==> config.mk <==
export PLATFORM = asap7
export DESIGN_NAME = hazard_scoreboard_flat
export DESIGN_NICKNAME = d
export VERILOG_FILES = /design/src/rtl/hazard_scoreboard_if.sv /design/src/rtl/hazard_scoreboard.sv /design/src/flat_wrapper.sv
export SDC_FILE = /design/constraint.sdc
export NUM_CORES = 1
export LEC_CHECK = 0
export CAP_MARGIN = 20
export CORE_UTILIZATION = 61
export CORNER = TC
export DETAILED_ROUTE_END_ITERATION = 7
export DONT_BUFFER_PORTS = 1
export GPL_TIMING_DRIVEN = 0
export PLACE_DENSITY = 0.89
export SLEW_MARGIN = 10
export SYNTH_ARGS = -nofsm -noshare
export SYNTH_HDL_FRONTEND = slang
export SYNTH_SLANG_ARGS = --single-unit
==> constraint.sdc <==
# times in ps, capacitances in fF
create_clock -name clk -period 750 [get_ports clk]
set_clock_uncertainty 20 [all_clocks]
set_input_delay 0 -clock clk [delete_from_list [all_inputs] [get_ports clk]]
set_output_delay 0 -clock clk [all_outputs]
set_load 1 [all_outputs]
==> src/rtl/hazard_scoreboard_if.sv <==
// Hazard-unit connection bundle between the core controller (master) and
// the hazard scoreboard (slave).
interface hazard_scoreboard_if #(
  parameter int REG_W = 5,
  parameter int CNT_W = 32
);
  logic [REG_W-1:0] rs_d, rt_d, rs_x, rt_x;
  logic [REG_W-1:0] write_reg_x, write_reg_m, write_reg_w;
  logic             reg_write_x, reg_write_m, reg_write_w;
  logic             mem_to_reg_x, mem_to_reg_m;
  logic             branch_d;
  logic             md_start_d;
  logic [REG_W-1:0] md_dest_d;
  logic             stall_clear;

  logic             stall_f, stall_d, flush_x;
  logic             fwd_a_d, fwd_b_d;
  logic [1:0]       fwd_a_x, fwd_b_x;
  logic             md_busy, md_done;
  logic [REG_W-1:0] md_dest;
  logic [CNT_W-1:0] stall_count;

  modport master (
    output rs_d, rt_d, rs_x, rt_x, write_reg_x, write_reg_m, write_reg_w,
           reg_write_x, reg_write_m, reg_write_w, mem_to_reg_x, mem_to_reg_m,
           branch_d, md_start_d, md_dest_d, stall_clear,
    input  stall_f, stall_d, flush_x, fwd_a_d, fwd_b_d, fwd_a_x, fwd_b_x,
           md_busy, md_done, md_dest, stall_count
  );

  modport slave (
    input  rs_d, rt_d, rs_x, rt_x, write_reg_x, write_reg_m, write_reg_w,
           reg_write_x, reg_write_m, reg_write_w, mem_to_reg_x, mem_to_reg_m,
           branch_d, md_start_d, md_dest_d, stall_clear,
    output stall_f, stall_d, flush_x, fwd_a_d, fwd_b_d, fwd_a_x, fwd_b_x,
           md_busy, md_done, md_dest, stall_count
  );
endinterface

==> src/rtl/hazard_scoreboard.sv <==
// Hazard/forwarding unit with a single-slot multi-cycle MD scoreboard and a
// saturating stall-cycle counter.
module hazard_scoreboard #(
  parameter int REG_W      = 5,
  parameter int MD_LATENCY = 4,
  parameter int CNT_W      = 32
) (
  input logic                clk,
  input logic                reset_n,
  hazard_scoreboard_if.slave bus
);

  typedef enum logic {IDLE, BUSY} md_state_e;

  md_state_e        state_q, state_d;
  logic [7:0]       cnt_q, cnt_d;
  logic [REG_W-1:0] dest_q, dest_d;
  logic [CNT_W-1:0] stall_cnt_q, stall_cnt_d;

  logic lw_stall, br_stall, md_stall, stall;
  logic busy;

  // Register 0 is hard-wired, so it never creates a dependency.
  function automatic logic reg_hit(logic [REG_W-1:0] a, logic [REG_W-1:0] b);
    return (a != '0) && (a == b);
  endfunction

  function automatic logic [1:0] fwd_sel(logic [REG_W-1:0] src);
    if (bus.reg_write_m && reg_hit(src, bus.write_reg_m))      return 2'b10;
    else if (bus.reg_write_w && reg_hit(src, bus.write_reg_w)) return 2'b01;
    else                                                       return 2'b00;
  endfunction

  function automatic logic [CNT_W-1:0] sat_inc(logic [CNT_W-1:0] v);
    return (&v) ? v : v + 1'b1;
  endfunction

  always_ff @(posedge clk) begin
    if (!reset_n) begin
      state_q     <= IDLE;
      cnt_q       <= '0;
      dest_q      <= '0;
      stall_cnt_q <= '0;
    end else begin
      state_q     <= state_d;
      cnt_q       <= cnt_d;
      dest_q      <= dest_d;
      stall_cnt_q <= stall_cnt_d;
    end
  end

  always_comb begin
    state_d = state_q;
    cnt_d   = cnt_q;
    dest_d  = dest_q;
    case (state_q)
      IDLE: begin
        if (bus.md_start_d && !stall) begin
          state_d = BUSY;
          cnt_d   = 8'(MD_LATENCY - 1);
          dest_d  = bus.md_dest_d;
        end
      end
      BUSY: begin
        if (cnt_q == '0) state_d = IDLE;
        else             cnt_d   = cnt_q - 1'b1;
      end
      default: state_d = IDLE;
    endcase
  end

  // Clear wins over increment, so clearing during a stall lands on zero.
  always_comb begin
    stall_cnt_d = stall_cnt_q;
    if (bus.stall_clear) stall_cnt_d = '0;
    else if (stall)      stall_cnt_d = sat_inc(stall_cnt_q);
  end

  always_comb begin
    busy     = (state_q == BUSY);
    lw_stall = bus.mem_to_reg_x &&
               (reg_hit(bus.rs_d, bus.write_reg_x) || reg_hit(bus.rt_d, bus.write_reg_x));
    br_stall = bus.branch_d &&
               ((bus.reg_write_x &&
                 (reg_hit(bus.rs_d, bus.write_reg_x) || reg_hit(bus.rt_d, bus.write_reg_x))) ||
                (bus.mem_to_reg_m &&
                 (reg_hit(bus.rs_d, bus.write_reg_m) || reg_hit(bus.rt_d, bus.write_reg_m))));
    // md_start_d while busy is a structural hazard: one MD op in flight.
    md_stall = busy &&
               (reg_hit(bus.rs_d, dest_q) || reg_hit(bus.rt_d, dest_q) || bus.md_start_d);
    stall    = lw_stall || br_stall || md_stall;

    bus.stall_f     = stall;
    bus.stall_d     = stall;
    bus.flush_x     = stall;
    bus.fwd_a_d     = bus.reg_write_m && reg_hit(bus.rs_d, bus.write_reg_m);
    bus.fwd_b_d     = bus.reg_write_m && reg_hit(bus.rt_d, bus.write_reg_m);
    bus.fwd_a_x     = fwd_sel(bus.rs_x);
    bus.fwd_b_x     = fwd_sel(bus.rt_x);
    bus.md_busy     = busy;
    bus.md_done     = busy && (cnt_q == '0);
    bus.md_dest     = dest_q;
    bus.stall_count = stall_cnt_q;
  end

endmodule

==> src/flat_wrapper.sv <==
// flat-port wrapper written by rule: the top's interface ports become plain ports
module hazard_scoreboard_flat 
#(
  parameter int REG_W      = 5,
  parameter int MD_LATENCY = 4,
  parameter int CNT_W      = 32
)
  (clk, reset_n, bus_rs_d, bus_rt_d, bus_rs_x, bus_rt_x, bus_write_reg_x, bus_write_reg_m, bus_write_reg_w, bus_reg_write_x, bus_reg_write_m, bus_reg_write_w, bus_mem_to_reg_x, bus_mem_to_reg_m, bus_branch_d, bus_md_start_d, bus_md_dest_d, bus_stall_clear, bus_stall_f, bus_stall_d, bus_flush_x, bus_fwd_a_d, bus_fwd_b_d, bus_fwd_a_x, bus_fwd_b_x, bus_md_busy, bus_md_done, bus_md_dest, bus_stall_count);
  hazard_scoreboard_if #(.REG_W(REG_W), .CNT_W(CNT_W)) bus_i ();
  input logic clk;
  input logic reset_n;
  input wire logic [$bits(bus_i.rs_d)-1:0] bus_rs_d;
  input wire logic [$bits(bus_i.rt_d)-1:0] bus_rt_d;
  input wire logic [$bits(bus_i.rs_x)-1:0] bus_rs_x;
  input wire logic [$bits(bus_i.rt_x)-1:0] bus_rt_x;
  input wire logic [$bits(bus_i.write_reg_x)-1:0] bus_write_reg_x;
  input wire logic [$bits(bus_i.write_reg_m)-1:0] bus_write_reg_m;
  input wire logic [$bits(bus_i.write_reg_w)-1:0] bus_write_reg_w;
  input wire logic [$bits(bus_i.reg_write_x)-1:0] bus_reg_write_x;
  input wire logic [$bits(bus_i.reg_write_m)-1:0] bus_reg_write_m;
  input wire logic [$bits(bus_i.reg_write_w)-1:0] bus_reg_write_w;
  input wire logic [$bits(bus_i.mem_to_reg_x)-1:0] bus_mem_to_reg_x;
  input wire logic [$bits(bus_i.mem_to_reg_m)-1:0] bus_mem_to_reg_m;
  input wire logic [$bits(bus_i.branch_d)-1:0] bus_branch_d;
  input wire logic [$bits(bus_i.md_start_d)-1:0] bus_md_start_d;
  input wire logic [$bits(bus_i.md_dest_d)-1:0] bus_md_dest_d;
  input wire logic [$bits(bus_i.stall_clear)-1:0] bus_stall_clear;
  output wire logic [$bits(bus_i.stall_f)-1:0] bus_stall_f;
  output wire logic [$bits(bus_i.stall_d)-1:0] bus_stall_d;
  output wire logic [$bits(bus_i.flush_x)-1:0] bus_flush_x;
  output wire logic [$bits(bus_i.fwd_a_d)-1:0] bus_fwd_a_d;
  output wire logic [$bits(bus_i.fwd_b_d)-1:0] bus_fwd_b_d;
  output wire logic [$bits(bus_i.fwd_a_x)-1:0] bus_fwd_a_x;
  output wire logic [$bits(bus_i.fwd_b_x)-1:0] bus_fwd_b_x;
  output wire logic [$bits(bus_i.md_busy)-1:0] bus_md_busy;
  output wire logic [$bits(bus_i.md_done)-1:0] bus_md_done;
  output wire logic [$bits(bus_i.md_dest)-1:0] bus_md_dest;
  output wire logic [$bits(bus_i.stall_count)-1:0] bus_stall_count;
  assign bus_i.rs_d = bus_rs_d;
  assign bus_i.rt_d = bus_rt_d;
  assign bus_i.rs_x = bus_rs_x;
  assign bus_i.rt_x = bus_rt_x;
  assign bus_i.write_reg_x = bus_write_reg_x;
  assign bus_i.write_reg_m = bus_write_reg_m;
  assign bus_i.write_reg_w = bus_write_reg_w;
  assign bus_i.reg_write_x = bus_reg_write_x;
  assign bus_i.reg_write_m = bus_reg_write_m;
  assign bus_i.reg_write_w = bus_reg_write_w;
  assign bus_i.mem_to_reg_x = bus_mem_to_reg_x;
  assign bus_i.mem_to_reg_m = bus_mem_to_reg_m;
  assign bus_i.branch_d = bus_branch_d;
  assign bus_i.md_start_d = bus_md_start_d;
  assign bus_i.md_dest_d = bus_md_dest_d;
  assign bus_i.stall_clear = bus_stall_clear;
  assign bus_stall_f = bus_i.stall_f;
  assign bus_stall_d = bus_i.stall_d;
  assign bus_flush_x = bus_i.flush_x;
  assign bus_fwd_a_d = bus_i.fwd_a_d;
  assign bus_fwd_b_d = bus_i.fwd_b_d;
  assign bus_fwd_a_x = bus_i.fwd_a_x;
  assign bus_fwd_b_x = bus_i.fwd_b_x;
  assign bus_md_busy = bus_i.md_busy;
  assign bus_md_done = bus_i.md_done;
  assign bus_md_dest = bus_i.md_dest;
  assign bus_stall_count = bus_i.stall_count;
  hazard_scoreboard #(.REG_W(REG_W), .MD_LATENCY(MD_LATENCY), .CNT_W(CNT_W)) u_core (.clk(clk), .reset_n(reset_n), .bus(bus_i));
endmodule
# Word level (Yosys, flattened, before mapping)
# Index checks and enable logic that the tools add are counted.
[op_classes] n_addsub=2 n_eq_ne=12 muxes=10 bitwise=3 n_reduce_logical=41
[ops] cell="== test 5 bit" count=10
[ops] cell="adder 32 x 1 -> 32 bit, second input constant" count=1
[ops] cell="AND reduction 32 bit" count=1
[ops] cell="logical AND 1 bit" count=23
[ops] cell="nonzero test 5 bit" count=4
[ops] cell="two-way mux 8 bit" count=2
[ops] cell="one-hot mux 8 bit (2 select lines)" count=1
[ops] cell="logical NOT 8 bit" count=1
[ops] cell="subtractor 8 x 1 -> 8 bit, second input constant" count=1
[ops] cell="logical OR 1 bit" count=7
[ops] cell="AND reduction 2 bit" count=3
[ops] cell="two-way mux 1 bit" count=4
[ops] cell="two-way mux 2 bit" count=2
[ops] cell="NOT 1 bit" count=3
[ops] cell="!= test 2 x 1 -> 1 bit, second input constant" count=1
[ops] cell="!= test 2 bit, second input constant" count=1
[ops] cell="one-hot mux 1 bit (2 select lines)" count=1
[ops] cell="OR reduction 2 bit" count=1
[ops] cell="logical NOT 1 bit" count=1
[totals] ff_bits=46 in_bits=50 out_inout_bits=48 elab_cells=72

# Logic depth before layout (Yosys ltp)
# Gate-level depths: netlist (run 1).
[logic_depth] word_depth=12 ltp_mapped=9 mapped_depth_nobuf=8

# Worst setup path after synthesis (run 1)
# OpenSTA, ideal clock, no wires.
[synth_path] path_type="register -> register" start="reg u_core.stall_cnt_q[5], in the netlist u_core.bus.stall_count[5]" end="reg u_core.stall_cnt_q[26], in the netlist u_core.bus.stall_count[26]" setup_ps=20.1 arrival_time_ps=336.2 required_ps=709.9 setup_slack_ps=373.7 path_stages_with_launch=9 n_path_buf=1 synth_period_minus_slack_ps=376.3 cell_sequence="DFFHQNx1 OR5x1 OR3x2 OR3x2 INVx1 AO33x2 BUFx6f OR3x1 OA211x2"
[synth_between] elab_chain_len=3 elab_cells_between_ends=4 classes_between="1 x add/sub; 1 x bitwise; 2 x reduce/logical"
[synth_rtl] item="from (decl)" line_no="hazard_scoreboard.sv:18" text="logic [CNT_W-1:0] stall_cnt_q, stall_cnt_d;"
[synth_rtl] item="from (signal assigned)" line_no="hazard_scoreboard.sv:48" text="stall_cnt_q <= stall_cnt_d;"
[synth_rtl] item="branches (longest 3 deep; another with adder 32 x 1 -> 32 bit)"
# Several ways; the timed one is not identified.
# A chain may end at the register's enable or synchronous reset.

# Worst setup path in the final report (run 1)
[layout_path] start="reg u_core.stall_cnt_q[5], in the netlist u_core.bus.stall_count[5]" end="reg u_core.stall_cnt_q[12], in the netlist u_core.bus.stall_count[12]"
# Same word-level chain as after synthesis.

==> results of run 1 <==
-- final timing paths --
kind / from / endpoint / slack, ps / depth (start not counted)
hold reg to reg: u_core.bus.stall_count[31]$_SDFFE_PP0P_ / u_core.bus.stall_count[31]$_SDFFE_PP0P_ / 40 / 1
setup / recovery: u_core.bus.stall_count[5]$_SDFFE_PP0P_ / u_core.bus.stall_count[12]$_SDFFE_PP0P_ / 336 / 9
setup reg to reg: u_core.bus.stall_count[5]$_SDFFE_PP0P_ / u_core.bus.stall_count[12]$_SDFFE_PP0P_ / 336 / 9
hold / removal: reset_n / u_core.cnt_q[1]$_SDFFE_PN0P_ / 0.4 / 7
-- worst max-delay path, delay by kind of cell (launching register included) --
| family | cells | cell delay [ps] |
|---|---|---|
| buffers and inverters | 3 | 60 |
| and+or+nand+nor | 4 | 188 |
| AOI/OAI and AO/OA | 2 | 58 |
| DFF | 1 | 75 |
-- layer usage --
layer	wire, µm	GRT usage	up-vias	share of wire
M1	-	-	1422	-
M2	325	0.214	1950	0.31
M3	514	0.237	301	0.49
M4	148	0.0542	59	0.14
M5	53	0.0315	0	0.051
M6	0	0	0	0
M7	0	0	-	0
-- cells in the final DEF (no fill, tap or decap), drive strengths merged --
master,count
AO21,13
DFFHQN,46
OR5,7
AOI221,2
INV,59
AO33,1
AND3,30
NOR2,6
OAI21,12
OR3,21
OR4,14
AO221,1
NAND3,1
NAND2,6
NOR3,5
AND4,15
OA33,1
AOI21,5
OA211,16
AOI211,4
OR2,16
AND2,9
XNOR2,40
AO32,2
XOR2,11
OA21,19
AND5,7
BUF,54
-- power by group through the flow --
stage,combinational [mW],sequential [mW],clock [mW]
global placement,0.0385,0.0800,0
global route,0.0449,0.0769,0.0422
finish,0.0434,0.0767,0.0406
CTS,0.0430,0.0767,0.0400
detailed placement,0.0393,0.0800,0
floorplan,0.0358,0.0797,0
-- stage by stage --
stage / power (mW) / std cells
6_report: 0.161 / 487
5_1_grt: 0.164 / 487
4_1_cts: 0.160 / 486
3_5_place_dp: 0.119 / 444
3_3_place_gp: 0.118 / 444
2_1_floorplan: 0.116 / 380
-- kinds of logic (layout without fill, tap and decap cells) --
kind of cell / count (synthesis) / count (layout)
compound gates: 76 / 76
xor+xnor: 51 / 51
buf+inv: 70 / 113
flops: 46 / 46
simple gates: 137 / 137
-- final cells by class --
cell class / count / area share
inverters: 57 / 0.0475
multi-input cells: 264 / 0.576
clock inverters: 2 / 0.00361
repair buffers: 35 / 0.0486
plain buffers: 13 / 0.0222
well taps: 64 / 0.0355
clock buffers: 6 / 0.0108
flip-flops and latches: 46 / 0.255
-- flip-flops by register name, indices dropped and copies added (netlist names) --
signal,flops
u_core.bus.stall_count,32
u_core.bus.md_busy,1
u_core.cnt_q,8
u_core.bus.md_dest,5
-- repair_timing --
| item | CTS | global route |
|---|---|---|
| hold buffers | 34 | 1 |
| setup buffers | 0 | 0 |
| hold endpoints to repair | 52 | 1 |
==> flow_summary.ini, run 1 <==
[pwr]
p_int_uw = 113
seqPwrFrac = 0.477
power.density_mw_per_mm2 = 3060
p_leak_nw = 44.7
clkPwrFrac = 0.253
pwr-share-comb = 0.270
p_switching_uw = 47.3
switching_share = 0.294
ir_drop_v = 0.000969

[sta]
whs_ps = 0.396
min_period_ps = 414
tns_ps = 0
rsz0062_at_grt = no
clock.fmax_mhz = 2420
finalHoldViolCount = 0
slew_viol_final = 0
finalCritPeriodShare = 0.552
setup_viol_count_final = 0
worst_slack_ps = 336
slew_headroom = 0.653
worst_pin_slew_ps = 111

[clock_network]
path_clk_slew_ps = 50
cts_inserted_buffers = 5
cts_sinks = 46
clock_latency_ps = 60
htree_num_levels = 2
cts_root_buf = BUFx2
cts_tree = done
cts_buffer_depth = 2
post_cts_resized = 0

[synth]
synth_nets = 430
synth_ff_type = DFFHQNx1
postSynthCellCount = 380
ys.warnings.count = 1
ys_seq_elements = 46
synth_most_common_cell = INVx1
synth-simple-area-share = 0.283
yosys-top-cells-count = INVx1, DFFHQNx1, XNOR2x2
synth-adder-area-share = 0
synth_comb_area_leader = simple AND/OR/NAND/NOR gates
synth_top_area_frac = 0.283
async_reset_ff_frac = 0
yosysSeqAreaShare = 0.283
ys_types = 32
synth_area_leaders = DFFHQNx1, XNOR2x2, INVx1
avgSynthCellArea_um2 = 0.125
yosysTopAreaCell = DFFHQNx1
syn_area_um2 = 47.3
synth_compound_area_frac = 0.184
synth_xor_area_frac = 0.173

[global_route]
overflow = 0
grt_pass1_wl_um = 1650
grt_usage = 0.111
grt_max_degree = 16
grt_pass1_vias = 3591

[floorplanning]
chipWidth_um = 10.8
design.core.area_um2 = 75.6
ios = 98
row_count = 32
fp.dieH_um = 10.8
dieArea_um2 = 117
initial_core_util = 0.626

[route]
first_pass_iters = 4
routedWlPerCell_um = 2.14
via_per_inst = 7.66
drt_iter0_drc = 116
post-route-drc-count = 0
ant_nets = 0
wl_um = 1040
num_vias = 3732

[layout]
fillCellCount = 356
seq_area_um2 = 13.4
final_util = 0.695
n_antenna_cell = 0
design.final.nets = 472
design_area_um2 = 52.5
multi_input_area_um2 = 30.3
area_growth_pct = 10.9
drive_gt1_frac = 0.414

[critical_path]
crit_fanout = 10
crit_top_cell = OR3x2
cp_slowest_cell = DFFHQNx1
end_kind = flop
path_class = reg -> reg
cp-start-kind = flop
arrival_ps = 444
cpPeakStageDelay_ps = 75
worstPathRequired_ps = 780
cp_cell_sequence = OR5x1 -> OR3x2 -> OR3x2 -> INVx1 -> AO33x2 -> BUFx6f -> OR3x1 -> AO21x1 -> BUFx2

[worst_hold_path]
holdCritPathClass = in -> reg

[place]
portBuffers = 0
gp_congestion = 0.577
hpwl_um = 810
pre_cts_ws_ps = 351
post_dp_cell_area_um2 = 49.2

[job]
maxCapViolCount = 0

[status]
outcome = complete, no violations
No activity file was read; power rests on OpenSTA's default activity.
==> run 2: changes to the inputs <==
--- a/config.mk
+++ b/config.mk
@@ -5,6 +5,7 @@
 export SDC_FILE = /design/constraint.sdc
 export NUM_CORES = 1
 export LEC_CHECK = 0
+export ABC_AREA = 1
 export CAP_MARGIN = 20
 export CORE_UTILIZATION = 61
 export CORNER = TC
==> constraint.sdc (replaced) <==
# times in ps, capacitances in fF
create_clock -name clk -period 433 [get_ports clk]
set_clock_uncertainty 20 [all_clocks]
set_input_delay 0 -clock clk [delete_from_list [all_inputs] [get_ports clk]]
set_output_delay 0 -clock clk [all_outputs]
set_load 1 [all_outputs]
==> run 2 against run 1 <==
Net effect:
- global-route usage decreased by 1.2 points
- die area is 20% higher
- worst setup slack got worse by 270 ps
- register-to-register slack got worse by 270 ps
- synthesized area rose by 25%
- sequential share of layout area down 5.0 points
- critical path type unchanged
- non-clock buffer count increased by 10
- hold slack gained 0.54 ps
- count of clock-buffer cells in the layout up 2
- synthesized cell count rose by 27%
- largest power group unchanged
- highest routed layer unchanged
- fmax up 11%
- total power rose by 89%
==> flow_summary.ini, run 2 <==
[sta]
slew_headroom = 0.691
tns_ps = 0
finalCritPeriodShare = 0.858
setup_viol_count_final = 0
min_period_ps = 371
worst_pin_slew_ps = 98.8
slew_viol_final = 0
worst_slack_ps = 61.5
clock.fmax_mhz = 2690
rsz0062_at_grt = no
finalHoldViolCount = 0

[synth]
synth-adder-area-share = 0
postSynthCellCount = 483
yosysTopAreaCell = DFFHQNx1
yosysSeqAreaShare = 0.227
yosys-top-cells-count = NAND2x1, NOR2x1, INVx1
ys_seq_elements = 46
synth_area_leaders = DFFHQNx1, XOR2x2, NAND2x1
syn_area_um2 = 59.2
synth_top_area_frac = 0.227
synth_compound_area_frac = 0.150
async_reset_ff_frac = 0
synth_most_common_cell = NAND2x1
synth_comb_area_leader = simple AND/OR/NAND/NOR gates
synth_nets = 533
avgSynthCellArea_um2 = 0.122
ys_types = 31
ys.warnings.count = 1
synth_xor_area_frac = 0.198
synth-simple-area-share = 0.352
synth_ff_type = DFFHQNx1

[layout]
fillCellCount = 460
drive_gt1_frac = 0.337
final_common_cell = NAND2x1
largest_reg_flops = 32
design.final.nets = 583
area_growth_pct = 10.1
final_cell_mix = NAND2x1, BUFx2, NOR2x1, INVx1, XOR2x2
n_antenna_cell = 0
fin_cells = 606
design_area_um2 = 65.2

[critical_path]
end_kind = flop
path_class = reg -> reg
worstPathRequired_ps = 459
cp-start-kind = flop
cpPeakStageDelay_ps = 78
cp_slowest_cell = DFFHQNx1
crit_fanout = 10
cp_cell_sequence = NOR2x2 -> NAND2x2 -> NOR3x2 -> NAND2x2 -> NOR2x2 -> NAND3x2 -> OAI21x1 -> BUFx6f -> OAI21x1 -> AND2x4
arrival_ps = 398
r2r_slack_ps = 62

[route]
ant_nets = 0
first_pass_iters = 4
drt_iter0_drc = 38
m3_length_um = 568
post-route-drc-count = 0
dr_wl_m4_um = 142
via_per_inst = 6.64
wl_um = 1120
routedWlPerCell_um = 1.84
wirelength_m2_um = 368
num_vias = 4022

[clock_network]
htree_num_levels = 2
clock_latency_ps = 59
cts_sinks = 46
cts_root_buf = BUFx2
cts_buffer_depth = 2
cts_tree = done
cts_setup_buffers = 0
cts_inserted_buffers = 5
path_clk_slew_ps = 39

[global_route]
grt_pass1_wl_um = 1830
overflow = 0
grt_pass1_vias = 4115
grt_usage = 0.0990
grt_max_degree = 14

[job]
maxCapViolCount = 0

[pwr]
p_leak_nw = 53.7
ir_drop_v = 0.00185
power.density_mw_per_mm2 = 4660
finalPower_uw = 304

[floorplanning]
initial_core_util = 0.623
chipWidth_um = 11.8
row_count = 36
design.core.area_um2 = 95.0
fp.dieH_um = 11.8
ios = 98
dieArea_um2 = 140

[status]
outcome = complete, no violations

[place]
pre_cts_ws_ps = 68.5
placed_cells = 555
portBuffers = 0
post_dp_cell_area_um2 = 61.3
hpwl_um = 881
gp_congestion = 0.556

[worst_hold_path]
holdCritPathClass = in -> out
-- run 2: cell types whose count changed in the layout (fill, tap and decap cells not counted), moves of 9 or more --
cell | before | now
AND4x1 | 15 | 2
NAND2x2 | 0 | 9
OR3x1 | 18 | 6
XNOR2x2 | 40 | 21
OR2x2 | 15 | 1
OA211x2 | 16 | 0
OA21x2 | 19 | 5
NAND2x1 | 6 | 69
NAND3x1 | 1 | 13
NOR2x1 | 6 | 56
AOI21x1 | 5 | 48
XOR2x2 | 11 | 52
-- run 2: what timing repair did --
item / in CTS / in global routing
hold buffers: 43 / 0
endpoints found under the hold margin: 46 / 0
gates resized for setup: 0 / 0
-- run 2: stage by stage --
step                      hold WS (ps)   util
after floorplan                  -19.5      -
after global routing            0.0498  0.686
after global placement           -18.9  0.645
after detailed placement         -18.4  0.645
after CTS                        0.631  0.686
final                            0.938  0.686
-- run 2: logic make-up after synthesis --
group                     after synthesis
and+or+nand+nor                       208
AOI/OAI and AO/OA                      80
buffers and inverters                  76
xor gates and xnor gates               73
DFF                                    46
-- run 2: report_power, final --
| group | switching (mW) | leakage (nW) | total (mW) | internal [mW] |
|---|---|---|---|---|
| Sequential | 0.00458 | 10.1 | 0.135 | 0.131 |
| Clock | 0.0410 | 0.853 | 0.0688 | 0.0278 |
| Combinational | 0.0527 | 42.7 | 0.0998 | 0.0470 |
| Total | 0.0983 | 53.7 | 0.304 | 0.205 |
-- run 2: layer usage --
layer,share of wire,GRT usage
M4,0.13,0.0457
M2,0.33,0.189
M5,0.034,0.0226
M6,0,0
M3,0.51,0.222
M7,0,0
-- run 2: area by class of cell --
cell class                 instances  area, µm²  area share
sequential                        46       13.4       0.206
multi-input combinational        361       41.4       0.635
timing repair buffer              43       3.13      0.0481
tap                               72       2.10      0.0322
inverter                          61       2.84      0.0436
clock buffer                       8      0.758      0.0116
buffer                            15       1.52      0.0233
-- run 2: worst paths after layout --
path / start / to / depth (start not counted)
worst min register to register: u_core.bus.stall_count[31]$_SDFFE_PP0P_ / u_core.bus.stall_count[31]$_SDFFE_PP0P_ / 1
worst max register to register: u_core.bus.stall_count[1]$_SDFFE_PP0P_ / u_core.bus.stall_count[3]$_SDFFE_PP0P_ / 10
worst min-delay path: bus_reg_write_m / bus_fwd_a_x[1] / 1
worst max-delay path: u_core.bus.stall_count[1]$_SDFFE_PP0P_ / u_core.bus.stall_count[3]$_SDFFE_PP0P_ / 10
-- run 2: critical path, delay by kind of cell (launching register included) --
kind,cells,cell delay (ps)
and+or+nand+nor,7,159
buffers and inverters,1,40
AOI/OAI and AO/OA,2,57
DFF,1,78
